$ cat src/rtl/bcd_conv_sched.sv
// ---------------------------------------------------------------------------
// bcd_conv_sched
//
// Purpose:
//   Shares a single iterative double-dabble binary-to-BCD engine (one bit per
//   clock) among NCH requesters. A round-robin arbiter picks a requester,
//   captures its operand and acknowledges it with a one-cycle gnt pulse. The
//   engine then runs N shift/add-3 iterations. The BCD result, tagged with the
//   channel index, is returned over a valid/ready handshake.
//
// Ports:
//   clk        system clock, rising edge
//   rst_n      asynchronous active-low reset
//   req        per-channel request; held with its bin slice until gnt is seen
//   bin        packed operands, channel i at bin[i*N +: N]
//   gnt        one-hot, one-cycle capture acknowledge
//   busy       high from capture until the result handshake completes
//   out_valid  result available (registered)
//   out_ready  consumer accepts the result
//   out_bcd    packed BCD result, least significant digit in [3:0]
//   out_ch     channel index that produced out_bcd
// ---------------------------------------------------------------------------
module bcd_conv_sched #(
    parameter int N   = 8,
    parameter int NCH = 4,
    // Derived from NCH; not meant to be overridden.
    parameter int CW  = $clog2(NCH)
) (
    input  logic                 clk,
    input  logic                 rst_n,
    input  logic [NCH-1:0]       req,
    input  logic [NCH*N-1:0]     bin,
    output logic [NCH-1:0]       gnt,
    output logic                 busy,
    output logic                 out_valid,
    input  logic                 out_ready,
    output logic [N+3:0]         out_bcd,
    output logic [CW-1:0]        out_ch
);

    localparam int SW   = 2 * N + 4;         // shift register width
    localparam int ND   = N / 4 + 1;         // BCD nibbles at offsets N, N+4, ... <= 2N
    localparam int TOP  = N + 4 * ND;        // first bit above the highest nibble
    localparam int CNTW = $clog2(N + 1);

    typedef enum logic [1:0] {
        IDLE  = 2'd0,
        SHIFT = 2'd1,
        DONE  = 2'd2
    } state_t;

    state_t              state_q, state_d;
    logic [SW-1:0]       sr_q, sr_d;
    logic [CNTW-1:0]     cnt_q, cnt_d;
    logic [CW-1:0]       ch_q, ch_d;
    logic [CW-1:0]       rr_ptr_q, rr_ptr_d;
    logic [NCH-1:0]      gnt_q, gnt_d;
    logic                busy_q, busy_d;
    logic                out_valid_q, out_valid_d;
    logic [N+3:0]        out_bcd_q, out_bcd_d;
    logic [CW-1:0]       out_ch_q, out_ch_d;

    // -----------------------------------------------------------------------
    // Operand unpacking
    // -----------------------------------------------------------------------
    logic [N-1:0] bin_ch [NCH];

    for (genvar gi = 0; gi < NCH; gi++) begin : g_unpack
        assign bin_ch[gi] = bin[gi*N +: N];
    end

    // -----------------------------------------------------------------------
    // Round-robin candidate list: slot gi holds channel (rr_ptr + gi) mod NCH,
    // so slot 0 is the highest-priority channel this round.
    // -----------------------------------------------------------------------
    logic [CW-1:0] cand_idx [NCH];
    logic [NCH-1:0] cand_req;

    for (genvar gi = 0; gi < NCH; gi++) begin : g_cand
        logic [CW:0] sum;
        assign sum          = {1'b0, rr_ptr_q} + (CW+1)'(gi);
        assign cand_idx[gi] = (sum >= (CW+1)'(NCH)) ? CW'(sum - (CW+1)'(NCH)) : CW'(sum);
        assign cand_req[gi] = req[cand_idx[gi]];
    end

    logic          sel_found;
    logic [CW-1:0] sel_idx;

    // Scan from the lowest-priority slot upward so the last hit (the
    // highest-priority asserted slot) wins without needing a loop break.
    always_comb begin
        sel_found = 1'b0;
        sel_idx   = '0;
        for (int i = NCH - 1; i >= 0; i--) begin
            if (cand_req[i]) begin
                sel_found = 1'b1;
                sel_idx   = cand_idx[i];
            end
        end
    end

    // -----------------------------------------------------------------------
    // Double-dabble correction: each BCD nibble >= 5 gets +3 before the shift
    // so that the shift carries correctly into the next decimal digit. The
    // 4-bit add wraps by construction; nibbles never carry into each other.
    // -----------------------------------------------------------------------
    logic [SW-1:0] sr_adj;

    assign sr_adj[N-1:0] = sr_q[N-1:0];

    for (genvar gi = 0; gi < ND; gi++) begin : g_add3
        localparam int OFF = N + 4 * gi;
        assign sr_adj[OFF+3:OFF] = (sr_q[OFF+3:OFF] >= 4'd5) ?
                                   (sr_q[OFF+3:OFF] + 4'd3) : sr_q[OFF+3:OFF];
    end

    if (TOP < SW) begin : g_pass_top
        assign sr_adj[SW-1:TOP] = sr_q[SW-1:TOP];
    end

    // Next round-robin pointer: the channel after the one just served.
    logic [CW:0]   ch_inc;
    logic [CW-1:0] ch_next;

    assign ch_inc  = {1'b0, ch_q} + (CW+1)'(1);
    assign ch_next = (ch_inc >= (CW+1)'(NCH)) ? '0 : CW'(ch_inc);

    // -----------------------------------------------------------------------
    // Next-state logic
    // -----------------------------------------------------------------------
    always_comb begin
        state_d     = state_q;
        sr_d        = sr_q;
        cnt_d       = cnt_q;
        ch_d        = ch_q;
        rr_ptr_d    = rr_ptr_q;
        gnt_d       = '0;           // gnt is a single-cycle pulse
        busy_d      = busy_q;
        out_valid_d = out_valid_q;
        out_bcd_d   = out_bcd_q;
        out_ch_d    = out_ch_q;

        case (state_q)
            IDLE: begin
                if (sel_found) begin
                    sr_d    = {{(SW-N){1'b0}}, bin_ch[sel_idx]};
                    cnt_d   = CNTW'(N);
                    ch_d    = sel_idx;
                    gnt_d   = NCH'(1) << sel_idx;
                    busy_d  = 1'b1;
                    state_d = SHIFT;
                end
            end

            SHIFT: begin
                sr_d  = sr_adj << 1;
                cnt_d = cnt_q - CNTW'(1);
                // Final iteration: publish the freshly shifted digits directly
                // so out_valid rises on the same edge the engine finishes.
                if (cnt_q == CNTW'(1)) begin
                    state_d     = DONE;
                    out_valid_d = 1'b1;
                    out_bcd_d   = sr_d[SW-1:N];
                    out_ch_d    = ch_q;
                end
            end

            DONE: begin
                if (out_ready) begin
                    out_valid_d = 1'b0;
                    busy_d      = 1'b0;
                    rr_ptr_d    = ch_next;
                    state_d     = IDLE;
                end
            end

            default: begin
                state_d = IDLE;
            end
        endcase
    end

    // -----------------------------------------------------------------------
    // State registers
    // -----------------------------------------------------------------------
    always_ff @(posedge clk or negedge rst_n) begin
        if (!rst_n) begin
            state_q     <= IDLE;
            sr_q        <= '0;
            cnt_q       <= '0;
            ch_q        <= '0;
            rr_ptr_q    <= '0;
            gnt_q       <= '0;
            busy_q      <= 1'b0;
            out_valid_q <= 1'b0;
            out_bcd_q   <= '0;
            out_ch_q    <= '0;
        end else begin
            state_q     <= state_d;
            sr_q        <= sr_d;
            cnt_q       <= cnt_d;
            ch_q        <= ch_d;
            rr_ptr_q    <= rr_ptr_d;
            gnt_q       <= gnt_d;
            busy_q      <= busy_d;
            out_valid_q <= out_valid_d;
            out_bcd_q   <= out_bcd_d;
            out_ch_q    <= out_ch_d;
        end
    end

    assign gnt       = gnt_q;
    assign busy      = busy_q;
    assign out_valid = out_valid_q;
    assign out_bcd   = out_bcd_q;
    assign out_ch    = out_ch_q;

endmodule

$ cat config.mk
export PLATFORM = ihp-sg13g2
export DESIGN_NAME = bcd_conv_sched
export DESIGN_NICKNAME = d
export VERILOG_FILES = /design/src/rtl/bcd_conv_sched.sv
export SDC_FILE = /design/constraint.sdc
export NUM_CORES = 1
export LEC_CHECK = 0
export BUFFER_PORTS_ARGS = -buffer_cell sg13g2_buf_2
export CAP_MARGIN = 20
export CORE_MARGIN = 25
export CORE_UTILIZATION = 55
export CTS_CLUSTER_DIAMETER = 100
export DETAILED_ROUTE_END_ITERATION = 7
export HOLD_SLACK_MARGIN = 0.12
export PLACE_DENSITY = 0.83
export SYNTH_ARGS = -nofsm -noshare
export SYNTH_HDL_FRONTEND = slang
export SYNTH_SLANG_ARGS = --single-unit
$ cat constraint.sdc
create_clock -name clk -period 1.4 [get_ports clk]
set_input_delay 0 -clock clk [delete_from_list [all_inputs] [get_ports clk]]
set_output_delay 0 -clock clk [all_outputs]
set_load 0.02 [all_outputs]
# After elaboration in Yosys (flattened, before gate mapping)
# Index checks and enable logic that the tools add are counted.
# classes
n_eq_ne,6
n_lt_le_gt_ge,13
n_reduce_logical,11
bitwise,1
n_addsub,12
n_mux,42
n_mul,0
shifts,1
n_div,0
# ops
op,count
one-hot mux 20 bit (2 select lines),1
2-to-1 mux 2 bit,12
2-to-1 mux 20 bit,1
2-to-1 mux 4 bit,5
binary-select mux 8 bit (select 2 bit),1
2-to-1 mux 8 bit,2
greater-or-equal comparator 3 bit (second input constant),5
greater-or-equal comparator 4 x 3 -> 1 bit (second input constant),3
< comparator 2 x 3 -> 1 bit (second input constant),4
2-to-1 mux 1 bit,11
AND reduction 3 bit,3
adder 4 x 2 -> 4 bit (second input constant),2
binary-select mux 1 bit (select 2 bit),4
one-hot mux 4 bit (2 select lines),1
AND reduction 2 bit,4
subtractor 2 x 1 -> 2 bit (second input constant),4
adder 2 x 1 -> 3 bit (second input constant),2
adder 2 x 2 -> 3 bit (second input constant),2
!= test 2 bit (second input constant),3
one-hot mux 2 bit (3 select lines),1
nonzero test 2 bit,3
== test 4 x 1 -> 1 bit (second input constant),1
one-hot mux 1 bit (2 select lines),2
<< shifter 1 x 2 -> 4 bit (first input constant),1
8 further kinds,8
# word_totals
romBits,0
reg_bits,50
latch_bits,0
memories,0
in_bits,39
output_inout_bits,20
word_cells,96
mem_bits_rw,0

# Logic depth before layout (Yosys ltp)
# Gate-level depths: netlist (run 1).
# depth
word_depth,15
depth_mapped,8
mapped_depth_nobuf,6

# Least setup slack after synthesis (run 1)
# OpenSTA, ideal clock, no wires.
# synth_timing
kind,register -> register
from,reg rr_ptr_q[1]
to,reg sr_q[1]
slack_ns,0.177
stages_incl_launch_ff,9
n_path_buf,2
required_ns,1.278
period_less_slack_ns,1.223
arrival_ns,1.101
setup_time_ns,0.122
cell_sequence,dfrbpq_1 > buf_8 > or2_2 > o21ai_1 > a221oi_1 > buf_8 > mux2_2 > a22oi_1 > nand2_1
# synth_between
elab_chain_len,15
elab_cells_between_ends,39
classes_between,add/sub: 7; order compare: 4; eq/ne: 1; mux: 25; bitwise: 1; reduce/logical: 1
# synth_lines
item,line,text
from (decl),56,"logic [CW-1:0] rr_ptr_q, rr_ptr_d;"
from (signal assigned),203,rr_ptr_q <= rr_ptr_d;
adder 2 x 2 -> 3 bit,81,"assign sum = {1'b0, rr_ptr_q} + (CW+1)'(gi);"
greater-or-equal comparator 3 bit / subtractor 2 x 1 -> 2 bit (equally long branches),82,assign cand_idx[gi] = (sum >= (CW+1)'(NCH)) ? CW'(sum - (CW+1)'(NCH)) : CW'(sum);
2-to-1 mux 2 bit,82,
binary-select mux 1 bit (select 2 bit),83,assign cand_req[gi] = req[cand_idx[gi]];
2-to-1 mux 1 bit (not written as such),83,
2-to-1 mux 2 bit (4 in a row),95,if (cand_req[i]) begin
NOT 2 -> 3 bit (not written as such),146,"sr_d = {{(SW-N){1'b0}}, bin_ch[sel_idx]};"
binary-select mux 8 bit (select 2 bit),146,
2-to-1 mux 8 bit (not written as such) (2 in a row),146,
2-to-1 mux 20 bit,145,if (sel_found) begin
one-hot mux 20 bit (2 select lines),143,case (state_q)
to (signal assigned),200,sr_q <= sr_d;
to (decl),53,"logic [SW-1:0] sr_q, sr_d;"
# Several ways; a longest one is shown, not always the timed one. The select of a mux whose other input is x is not followed.
# A chain may end at the register's enable or synchronous reset.

# Final worst setup path (run 1)
# layout_timing
from,reg rr_ptr_q[1]
to,reg sr_q[0]
# The elaborated chain is that of the path after synthesis.

==> out/metrics.cfg, run 1 <==
[die]
rows=23
die_x_um=142
num_tap_cells=0
die_y_um=142
fp.coreArea_sq_mm=0.00793
ioPinCount=59
initial_core_util=0.587
die_area_sq_mm=0.0202

[detailed_routing]
first_iter_violations=300
dr.pass1.iters=4
wl_metal3_mm=4.16
totalWireLength_mm=10.8
drt-metal2-wl_mm=5.74
via_count=2509
wl_metal4_um=919
postRouteAntennaNets=0
drc_errors=0
wl_per_cell_um=26.9
vias_per_cell=6.24

[yosys]
syn_nets=316
synthTopCellsByArea=dfrbpq_1 53%, o21ai_1 8.0%, nand2_1 5.1%, a21oi_1 3.9%, mux2_1 3.5%
ys_types=26
syn_inst=277
yosys.area.top_type=dfrbpq_1
ys_seq_area_frac=0.527
yosysMostFrequentCell=dfrbpq_1
syn_avg_cell_area_sq_um=16.8
ys_warn_count=1
ys.flop_type=dfrbpq_1
synth-seq-cells=50
synth_common_cells=50 x dfrbpq_1, 41 x o21ai_1, 33 x nand2_1
synth_top_area_frac=0.527
synthesis.area_sq_mm=0.00465

[timing]
finalHoldViolCount=0
timing.final.max_slew_violations=0
worst_slew_pin_slew_ns=0.441
relSlewSlack=0.824
min_period_ns=1.33
layout_worst_path_cycle_share=0.947
tns_ns=0
grt_setup_unrepaired=no
setup-violations-final=0
setup_ws_ns=0.0747
hold_slack_ns=0.194
max_freq_mhz=755
drv_fanout=0
clock_skew_ns=0.00485

[global_routing]
grt_overflow=0
grt_start_max_net_pins=9
track_usage=0.0762
use_metal3=0.101
grt_use_metal2=0.208
grt_busiest_layer=Metal2
grt_use_metal4=0.0100
antenna_found_initial=0
grt_pass1_vias=2506
grt_first_pass_wirelength_mm=16.8

[clocking]
cts.sinks=50
cts_tree=done
clockRootBuffer=buf_4
post-cts-setup-buffers=0
clk_latency_ns=0.23
clkSlewWorstSetupHoldPaths_ns=0.05
clock_path_buffers=2
htreeDepth=3
cts_buffers=9

[critical_path]
startpoint_type=register
critical_path.max_fanout=8
crit_required_ns=1.53
r2r_end=sr_q[0]$_DFFE_PN0P_
rr_startpoint=rr_ptr_q[1]$_DFFE_PN0P_
crit_path_end_kind=register
reg2reg_depth=8
rrSetupSlack_ns=0.07
critPathKind=reg2reg
endpoint=sr_q[0]$_DFFE_PN0P_
arrival_ns=1.45
cp-startpoint=rr_ptr_q[1]$_DFFE_PN0P_

[place]
dp_slack_ns=0.0511
place_congestion=0.541
dp_hpwl_mm=7.43
portBuffers=58

[finish]
fin_util=0.757
nets=437
n_fill_cell=317
antenna_cells=0
drive_gt1_frac=0.187
area_delta_synth_final_pct=28.9
multiInputGateArea_sq_mm=0.00198
seq_area_sq_mm=0.00245

[min_path]
min_from=req[0]
hold_class=in2reg

[run_status]
run_status=completed

[power_and_ir_drop]
ir_drop_mv=6.94
p_leak_nw=169
power_density_mw_per_mm2=848
p_total_mw=5.09

[job]
cap_violations=0

==> stage by stage <==
| step | cells | instance area [sq um] |
|---|---|---|
| after global placement | 352 | 5260 |
| after CTS | 402 | 5990 |
| after floorplan | 277 | 4650 |
| after global routing | 402 | 6000 |
| after detailed placement | 352 | 5260 |
| final | 402 | 6000 |
==> critical path: stages, from the launching register on <==
cell and delay, ns:
dfrbpq_1 0.26, buf_1 0.14, nand2b_1 0.09, a21oi_1 0.06, a221oi_1 0.11, buf_2 0.19
mux4_1 0.26, a22oi_1 0.08, inv_1 0.04
==> state kept, by name, summed over array words and instances, names as in the netlist <==
signal	flops
sr_q	20
out_bcd	12
cnt_q	4
gnt	4
ch_q	2
out_ch	2
rr_ptr_q	2
state_q	2
busy	1
out_valid	1
==> power by group <==
part	internal [mW]	switching, mW	total [mW]
clock	0.250	0.321	0.571
sequential	2.64	0.261	2.90
combinational	0.708	0.910	1.62
==> timing repair <==
| item | in CTS | in global routing |
|---|---|---|
| hold buffers | 35 | 0 |
| hold endpoints to repair | 18 | 0 |
| endpoints found under the setup margin | 0 | 8 |
| gates resized for setup | 0 | 2 |
==> layout by cell type (no fill, tap or decap), drive strengths merged, types with 9 or more instances in the layout <==
cell          n
mux2         14
buf          98
o21ai        41
nor3          9
nor2         19
dlygate4sd3  35
dfrbpq       50
nand2        33
a21oi        20
nand2b       10
a22oi        10
inv          20
==> routing by layer <==
layer	share of wire	vias up
Metal5	0	-
Metal3	0.38	103
Metal1	-	1253
Metal4	0.085	0
Metal2	0.53	1153
==> worst min path at each step <==
stage | endpoint | depth (start not counted)
floorplan | state_q[1]$_DFFE_PN0P_ | 1
global placement | state_q[1]$_DFFE_PN0P_ | 2
detailed placement | state_q[1]$_DFFE_PN0P_ | 2
CTS | gnt[1]$_DFF_PN0_ | 3
global route | gnt[1]$_DFF_PN0_ | 3
finish | gnt[1]$_DFF_PN0_ | 3
==> cell families (layout without fill, tap and decap cells) <==
| logic type | Yosys count | in the layout | share of synthesized area |
|---|---|---|---|
| and+or+nand+nor | 99 | 99 | 0.177 |
| AOI/OAI and AO/OA | 78 | 78 | 0.163 |
| DFF | 50 | 50 | 0.527 |
| buffers and inverters | 28 | 153 | 0.0472 |
| muxes | 15 | 15 | 0.0647 |
| xor gates and xnor gates | 7 | 7 | 0.0218 |
==> final cells by class <==
cell class | instances | share of cell area
clock buffers | 9 | 0.0218
clock inverters | 6 | 0.00544
inverters | 14 | 0.0127
multi-input cells | 199 | 0.331
flip-flops and latches | 50 | 0.408
repair buffers | 124 | 0.221
(Power assumes the default switching activity.)
==> inputs of run 2 (changes only) <==
--- a/config.mk
+++ b/config.mk
@@ -5,14 +5,16 @@
 export SDC_FILE = /design/constraint.sdc
 export NUM_CORES = 1
 export LEC_CHECK = 0
+export ABC_AREA = 1
 export BUFFER_PORTS_ARGS = -buffer_cell sg13g2_buf_2
 export CAP_MARGIN = 20
 export CORE_MARGIN = 25
-export CORE_UTILIZATION = 55
+export CORE_UTILIZATION = 57
+export CTS_BUF_LIST = sg13g2_buf_8
 export CTS_CLUSTER_DIAMETER = 100
 export DETAILED_ROUTE_END_ITERATION = 7
 export HOLD_SLACK_MARGIN = 0.12
-export PLACE_DENSITY = 0.83
+export PLACE_DENSITY = 0.85
 export SYNTH_ARGS = -nofsm -noshare
 export SYNTH_HDL_FRONTEND = slang
 export SYNTH_SLANG_ARGS = --single-unit
==> out/metrics.cfg, run 2 <==
[run_status]
run_status=finished with violations
failed_checks=setup timing

[detailed_routing]
vias_per_cell=5.84
wl_metal3_mm=3.92
wl_per_cell_um=23.9
drc_errors=0
drt-metal2-wl_mm=6.30
wl_metal4_um=470
via_count=2610
postRouteAntennaNets=0
first_iter_violations=263
dr.pass1.iters=5
totalWireLength_mm=10.7

[finish]
n_fill_cell=359
final_cell_area_sq_mm=0.00612
nets=482
final_common_cell=nand2_1
antenna_cells=0
drive_gt1_frac=0.264
top_register=sr_q
area_delta_synth_final_pct=24.4
final_cell_count_no_fill=447
largest_register_ffs=20
final_cell_mix=69 x nand2_1, 65 x buf_2, 50 x dfrbpq_1

[clocking]
clock_path_buffers=2
clk_latency_ns=0.17
cts_tree=done
htreeDepth=3
clockRootBuffer=buf_8
cts.sinks=50
clkSlewWorstSetupHoldPaths_ns=0.03
cts_buffers=9

[yosys]
synthesis.area_sq_mm=0.00492
syn_nets=374
yosysMostFrequentCell=nand2_1
synth_top_area_frac=0.498
syn_inst=335
synthTopCellsByArea=dfrbpq_1 50%, nand2_1 12%, o21ai_1 6.3%, inv_1 4.0%, nor2_1 4.0%
ys_types=27
yosys.area.top_type=dfrbpq_1
ys.flop_type=dfrbpq_1
ys_warn_count=1
synth_common_cells=79 x nand2_1, 50 x dfrbpq_1, 36 x inv_1
synth-seq-cells=50
ys_seq_area_frac=0.498
syn_avg_cell_area_sq_um=14.7

[timing]
min_period_ns=1.49
grt_setup_unrepaired=yes
layout_worst_path_cycle_share=1.07
drv_fanout=0
max_freq_mhz=670
setup_ws_ns=-0.0932
finalHoldViolCount=0
clock_skew_ns=0.00271
timing.final.max_slew_violations=0
setup-violations-final=8
relSlewSlack=0.863
worst_slew_pin_slew_ns=0.345

[critical_path]
startpoint_type=register
cp_top_family=simple AND/OR/NAND/NOR gates
critPathKind=reg2reg
critPathSlowestCell=dfrbpq_1
critical_path.max_stage_delay_ns=0.19
critical_path.max_fanout=8
crit_required_ns=1.46
crit_chain=buf_8, xor2_1, nor2_2, nor2_2, nand2_2, nand3_1, nand2_2, buf_8, nor2_2, nand2_1, nor2b_1, nand2_1, nand2b_1, nand2_1
arrival_ns=1.55
crit_buf_inv=2
crit_path_end_kind=register

[die]
num_tap_cells=0
die_y_um=143
die_area_sq_mm=0.0204
rows=24
fp.coreArea_sq_mm=0.00836
die_x_um=143
initial_core_util=0.589
ioPinCount=59

[place]
place_congestion=0.507
dp.cells=414
portBuffers=58
dp_hpwl_mm=8.04
placed_area_sq_mm=0.00558

[power_and_ir_drop]
p_sw_mw=2.51
power_density_mw_per_mm2=1170
p_seq_frac=0.421
p_sw_frac=0.352
p_leak_nw=188
clockPowerShare=0.117
ir_drop_mv=9.34
combPwrFrac=0.462
p_total_mw=7.15
p_int_mw=4.64

[global_routing]
grt_start_max_net_pins=9
grt_first_pass_wirelength_mm=15.9
track_usage=0.0698
grt_overflow=0
grt_pass1_vias=2415
antenna_found_initial=0

[job]
cap_violations=0

[min_path]
hold_class=in2reg

## run 2: cell types whose count changed after synthesis, moves of 5 or more
cell	change
nor2_2	+8
nand2_2	+10
mux2_1	-5
a22oi_1	-5
nand2_1	+46
buf_2	-5
o21ai_1	-7
nand2b_1	-8
mux2_2	-5
nand3_1	+5
nor2_1	+8
nor2b_1	+6
inv_1	+22
## run 2: repair_timing
item / in CTS / in global routing
endpoints found under the setup margin: 4 / 8
hold buffers: 6 / 0
resized for setup: 2 / 23
pin swaps: 4 / 17
setup buffers: 3 / 9
hold endpoints to repair: 10 / 0
## run 2: kinds of logic (layout without fill, tap and decap cells)
family | Yosys count | count (layout) | synth area share
compound gates | 65 | 65 | 0.128
xor+xnor | 7 | 7 | 0.0206
buf+inv | 46 | 158 | 0.0678
flops | 50 | 50 | 0.498
mux | 4 | 4 | 0.0147
simple gates | 163 | 163 | 0.271
## run 2: worst paths after layout
check / startpoint / endpoint / slack [ns] / cells after the start
min in group asynchronous: rst_n / out_bcd[2]$_DFFE_PN0P_ / 0.44 / 2
min reg2reg: out_bcd[0]$_DFFE_PN0P_ / out_bcd[0]$_DFFE_PN0P_ / 0.29 / 2
max in group asynchronous: rst_n / out_ch[0]$_DFFE_PN0P_ / 0.51 / 4
max: rr_ptr_q[0]$_DFFE_PN0P_ / sr_q[6]$_DFFE_PN0P_ / -0.09 / 14
max reg2reg: rr_ptr_q[0]$_DFFE_PN0P_ / sr_q[6]$_DFFE_PN0P_ / -0.09 / 14
min: bin[12] / sr_q[4]$_DFFE_PN0P_ / 0.14 / 5
## run 2: final cells by class
class / count / area, sq um / area share
clock buffer: 9 / 212 / 0.0347
clock inverter: 6 / 32.7 / 0.00534
timing repair buffer: 105 / 1000 / 0.163
inverter: 38 / 221 / 0.0362
multi-input combinational: 239 / 2200 / 0.360
sequential: 50 / 2450 / 0.400
## run 2: metal layers
layer   GRT usage  vias to the layer above  share of wire
Metal4   0.000464                        4          0.044
Metal3     0.0924                      100           0.37
Metal2      0.200                     1166           0.59
Metal5          0                        -        0.00047
Metal1          -                     1340              -
## run 2: per-stage QoR
step	TNS, ns	setup slack [ns]	utilization	hold WS, ns
2_1_floorplan	0	0.154	-	0.0814
3_3_place_gp	0	0.0738	0.668	0.164
3_5_place_dp	-0.0322	-0.0219	0.668	0.173
4_1_cts	0	0.00509	0.712	0.135
5_1_grt	-1.49	-0.171	0.732	0.145
6_report	-0.251	-0.0932	0.732	0.138
## run 2: power by group through the flow
stage	combinational, mW	sequential [mW]	clock (mW)
4_1_cts	2.87	3.01	0.850
5_1_grt	3.64	3.05	0.910
6_report	3.31	3.01	0.836
3_5_place_dp	2.80	3.03	0
2_1_floorplan	1.86	3.11	0
3_3_place_gp	2.70	3.01	0
## run 2: worst reg2reg max path, stage delays in order, from the launching register on
cell and delay [ns]:
dfrbpq_1 0.19, buf_8 0.10, xor2_1 0.15, nor2_2 0.07, nor2_2 0.07, nand2_2 0.06
nand3_1 0.06, nand2_2 0.11, buf_8 0.11, nor2_2 0.11, nand2_1 0.09, nor2b_1 0.10
nand2_1 0.06, nand2b_1 0.07, nand2_1 0.03
==> inputs of run 3 (changes only) <==
==> constraint.sdc (replaced) <==
create_clock -name clk -period 1.4 [get_ports clk]
set_input_delay 0.28 -clock clk [delete_from_list [all_inputs] [get_ports clk]]
set_output_delay 0.28 -clock clk [all_outputs]
set_load 0.02 [all_outputs]
==> out/metrics.cfg, run 3 (synthesis results as in run 2) <==
[detailed_routing]
wl_per_cell_um=22.6
via_count=2500
first_iter_violations=186
drc_errors=0
totalWireLength_mm=9.92
dr.pass1.iters=4
postRouteAntennaNets=0
vias_per_cell=5.69

[finish]
multiInputGateArea_sq_mm=0.00220
top_register=sr_q
final_cell_count_no_fill=439
seq_area_sq_mm=0.00245
area_delta_synth_final_pct=21.7
final_cell_mix=70 x nand2_1, 66 x buf_2, 49 x dfrbpq_1
antenna_cells=0
drive_gt1_frac=0.271
largest_register_ffs=20
nets=474
final_common_cell=nand2_1
n_fill_cell=368

[place]
dp.cells=419
portBuffers=58
dp_slack_ns=-0.0327
dp_hpwl_mm=8.07
place_congestion=0.509

[critical_path]
cp_top_family=simple AND/OR/NAND/NOR gates
critical_path.max_fanout=8
crit_buf_inv=2
startpoint_type=register
cpMostUsedCell=nand2_2
critical_path.max_stage_delay_ns=0.18
reg2reg_depth=15
critPathKind=reg2reg
critPathSlowestCell=dfrbpq_1
crit_chain=buf_8, xor2_1, nor2_2, nor2_2, nand2_2, nand2_2, nand2_2, nand2_2, buf_1, nand3_1, nand2_1, nor2b_1, nand2_1, nand2b_1, nand2_1
rrSetupSlack_ns=0.03
crit_required_ns=1.46
rr_startpoint=rr_ptr_q[0]$_DFFE_PN0P_
arrival_ns=1.43
crit_path_end_kind=register
r2r_end=sr_q[6]$_DFFE_PN0P_
cp.depth=15
endpoint=sr_q[6]$_DFFE_PN0P_
cp-startpoint=rr_ptr_q[0]$_DFFE_PN0P_

[timing]
clock_skew_ns=0.00223
worst_slew_pin_slew_ns=0.272
drv_fanout=0
max_freq_mhz=728
timing.final.max_slew_violations=0
setup-violations-final=0
relSlewSlack=0.892
layout_worst_path_cycle_share=0.981
min_period_ns=1.37
tns_ns=0
setup_ws_ns=0.0262
grt_setup_unrepaired=yes
finalHoldViolCount=0

[clocking]
clk_latency_ns=0.17
cts_buffers=9
cts_tree=done
htreeDepth=3
clock_path_buffers=2
hold_buffers=0
cts.sinks=50
clkSlewWorstSetupHoldPaths_ns=0.03
clockRootBuffer=buf_8

[power_and_ir_drop]
power_density_mw_per_mm2=1150
p_total_mw=6.87
p_leak_nw=193
ir_drop_mv=11.1

[die]
die_y_um=143
die_x_um=143
fp.coreArea_sq_mm=0.00836
num_tap_cells=0
ioPinCount=59
die_area_sq_mm=0.0204
initial_core_util=0.589
rows=24

[global_routing]
grt_first_pass_wirelength_mm=15.8
grt_overflow=0
antenna_found_initial=0
track_usage=0.0691
grt_pass1_vias=2491
grt_start_max_net_pins=9

[min_path]
hold_class=in2reg

[run_status]
run_status=completed

[job]
cap_violations=0

-- run 3: cell types whose count changed in the layout (fill, tap and decap cells not counted), moves of 2 or more --
cell / delta
dlygate4sd3_1: -6
nor2b_1: -3
nor2b_2: +3
buf_1: -2
nor3_1: +2
nor3_2: -2
-- run 3: through the flow --
stage | hold slack (ns) | instance area [sq um] | utilization
6_report | 0.261 | 5990 | 0.716
5_1_grt | 0.258 | 5990 | 0.716
4_1_cts | 0.249 | 5890 | 0.704
3_5_place_dp | 0.280 | 5640 | 0.675
3_3_place_gp | 0.277 | 5640 | 0.675
2_1_floorplan | 0.268 | 4920 | -
-- run 3: final cells by class --
class | instances | area share
clock buffer | 9 | 0.0354
clock inverter | 6 | 0.00545
inverter | 38 | 0.0370
multi-input combinational | 239 | 0.367
sequential | 50 | 0.409
timing repair buffer | 97 | 0.146
-- run 3: worst reg2reg max path: cells and delay by family, from the launching register on --
kind,cells,stage delay (ns)
xor gates and xnor gates,1,0.14
buffers and inverters,2,0.22
and+or+nand+nor,12,0.72
DFF,1,0.18
-- run 3: power by group --
| part | switching, mW | internal [mW] | total, mW |
|---|---|---|---|
| logic | 1.79 | 1.23 | 3.02 |
| registers | 0.229 | 2.79 | 3.02 |
| clock network | 0.352 | 0.486 | 0.838 |
-- run 3: what timing repair did --
item | in CTS | in global routing
setup buffers | 0 | 5
setup endpoints to repair | 0 | 10
resized for setup | 0 | 20
-- run 3: worst min-delay path by stage --
stage,cells past startpoint,slack [ns],start,endpoint
4_1_cts,2,0.25,out_ready,state_q[1]$_DFFE_PN0P_
3_5_place_dp,2,0.28,out_bcd[4]$_DFFE_PN0P_,out_bcd[4]$_DFFE_PN0P_
6_report,2,0.26,out_ready,state_q[1]$_DFFE_PN0P_
2_1_floorplan,2,0.27,sr_q[10]$_DFFE_PN0P_,sr_q[10]$_DFFE_PN0P_
3_3_place_gp,2,0.28,out_bcd[11]$_DFFE_PN0P_,out_bcd[11]$_DFFE_PN0P_
5_1_grt,2,0.26,out_ready,state_q[1]$_DFFE_PN0P_
-- run 3: per-layer routing --
metal   GRT usage  vias to the layer above  wire length [um]
Metal4          0                        0               417
Metal3     0.0922                       88              3800
Metal2      0.197                     1093              5700
Metal1          -                     1319                 -
Metal5          0                        -                 0
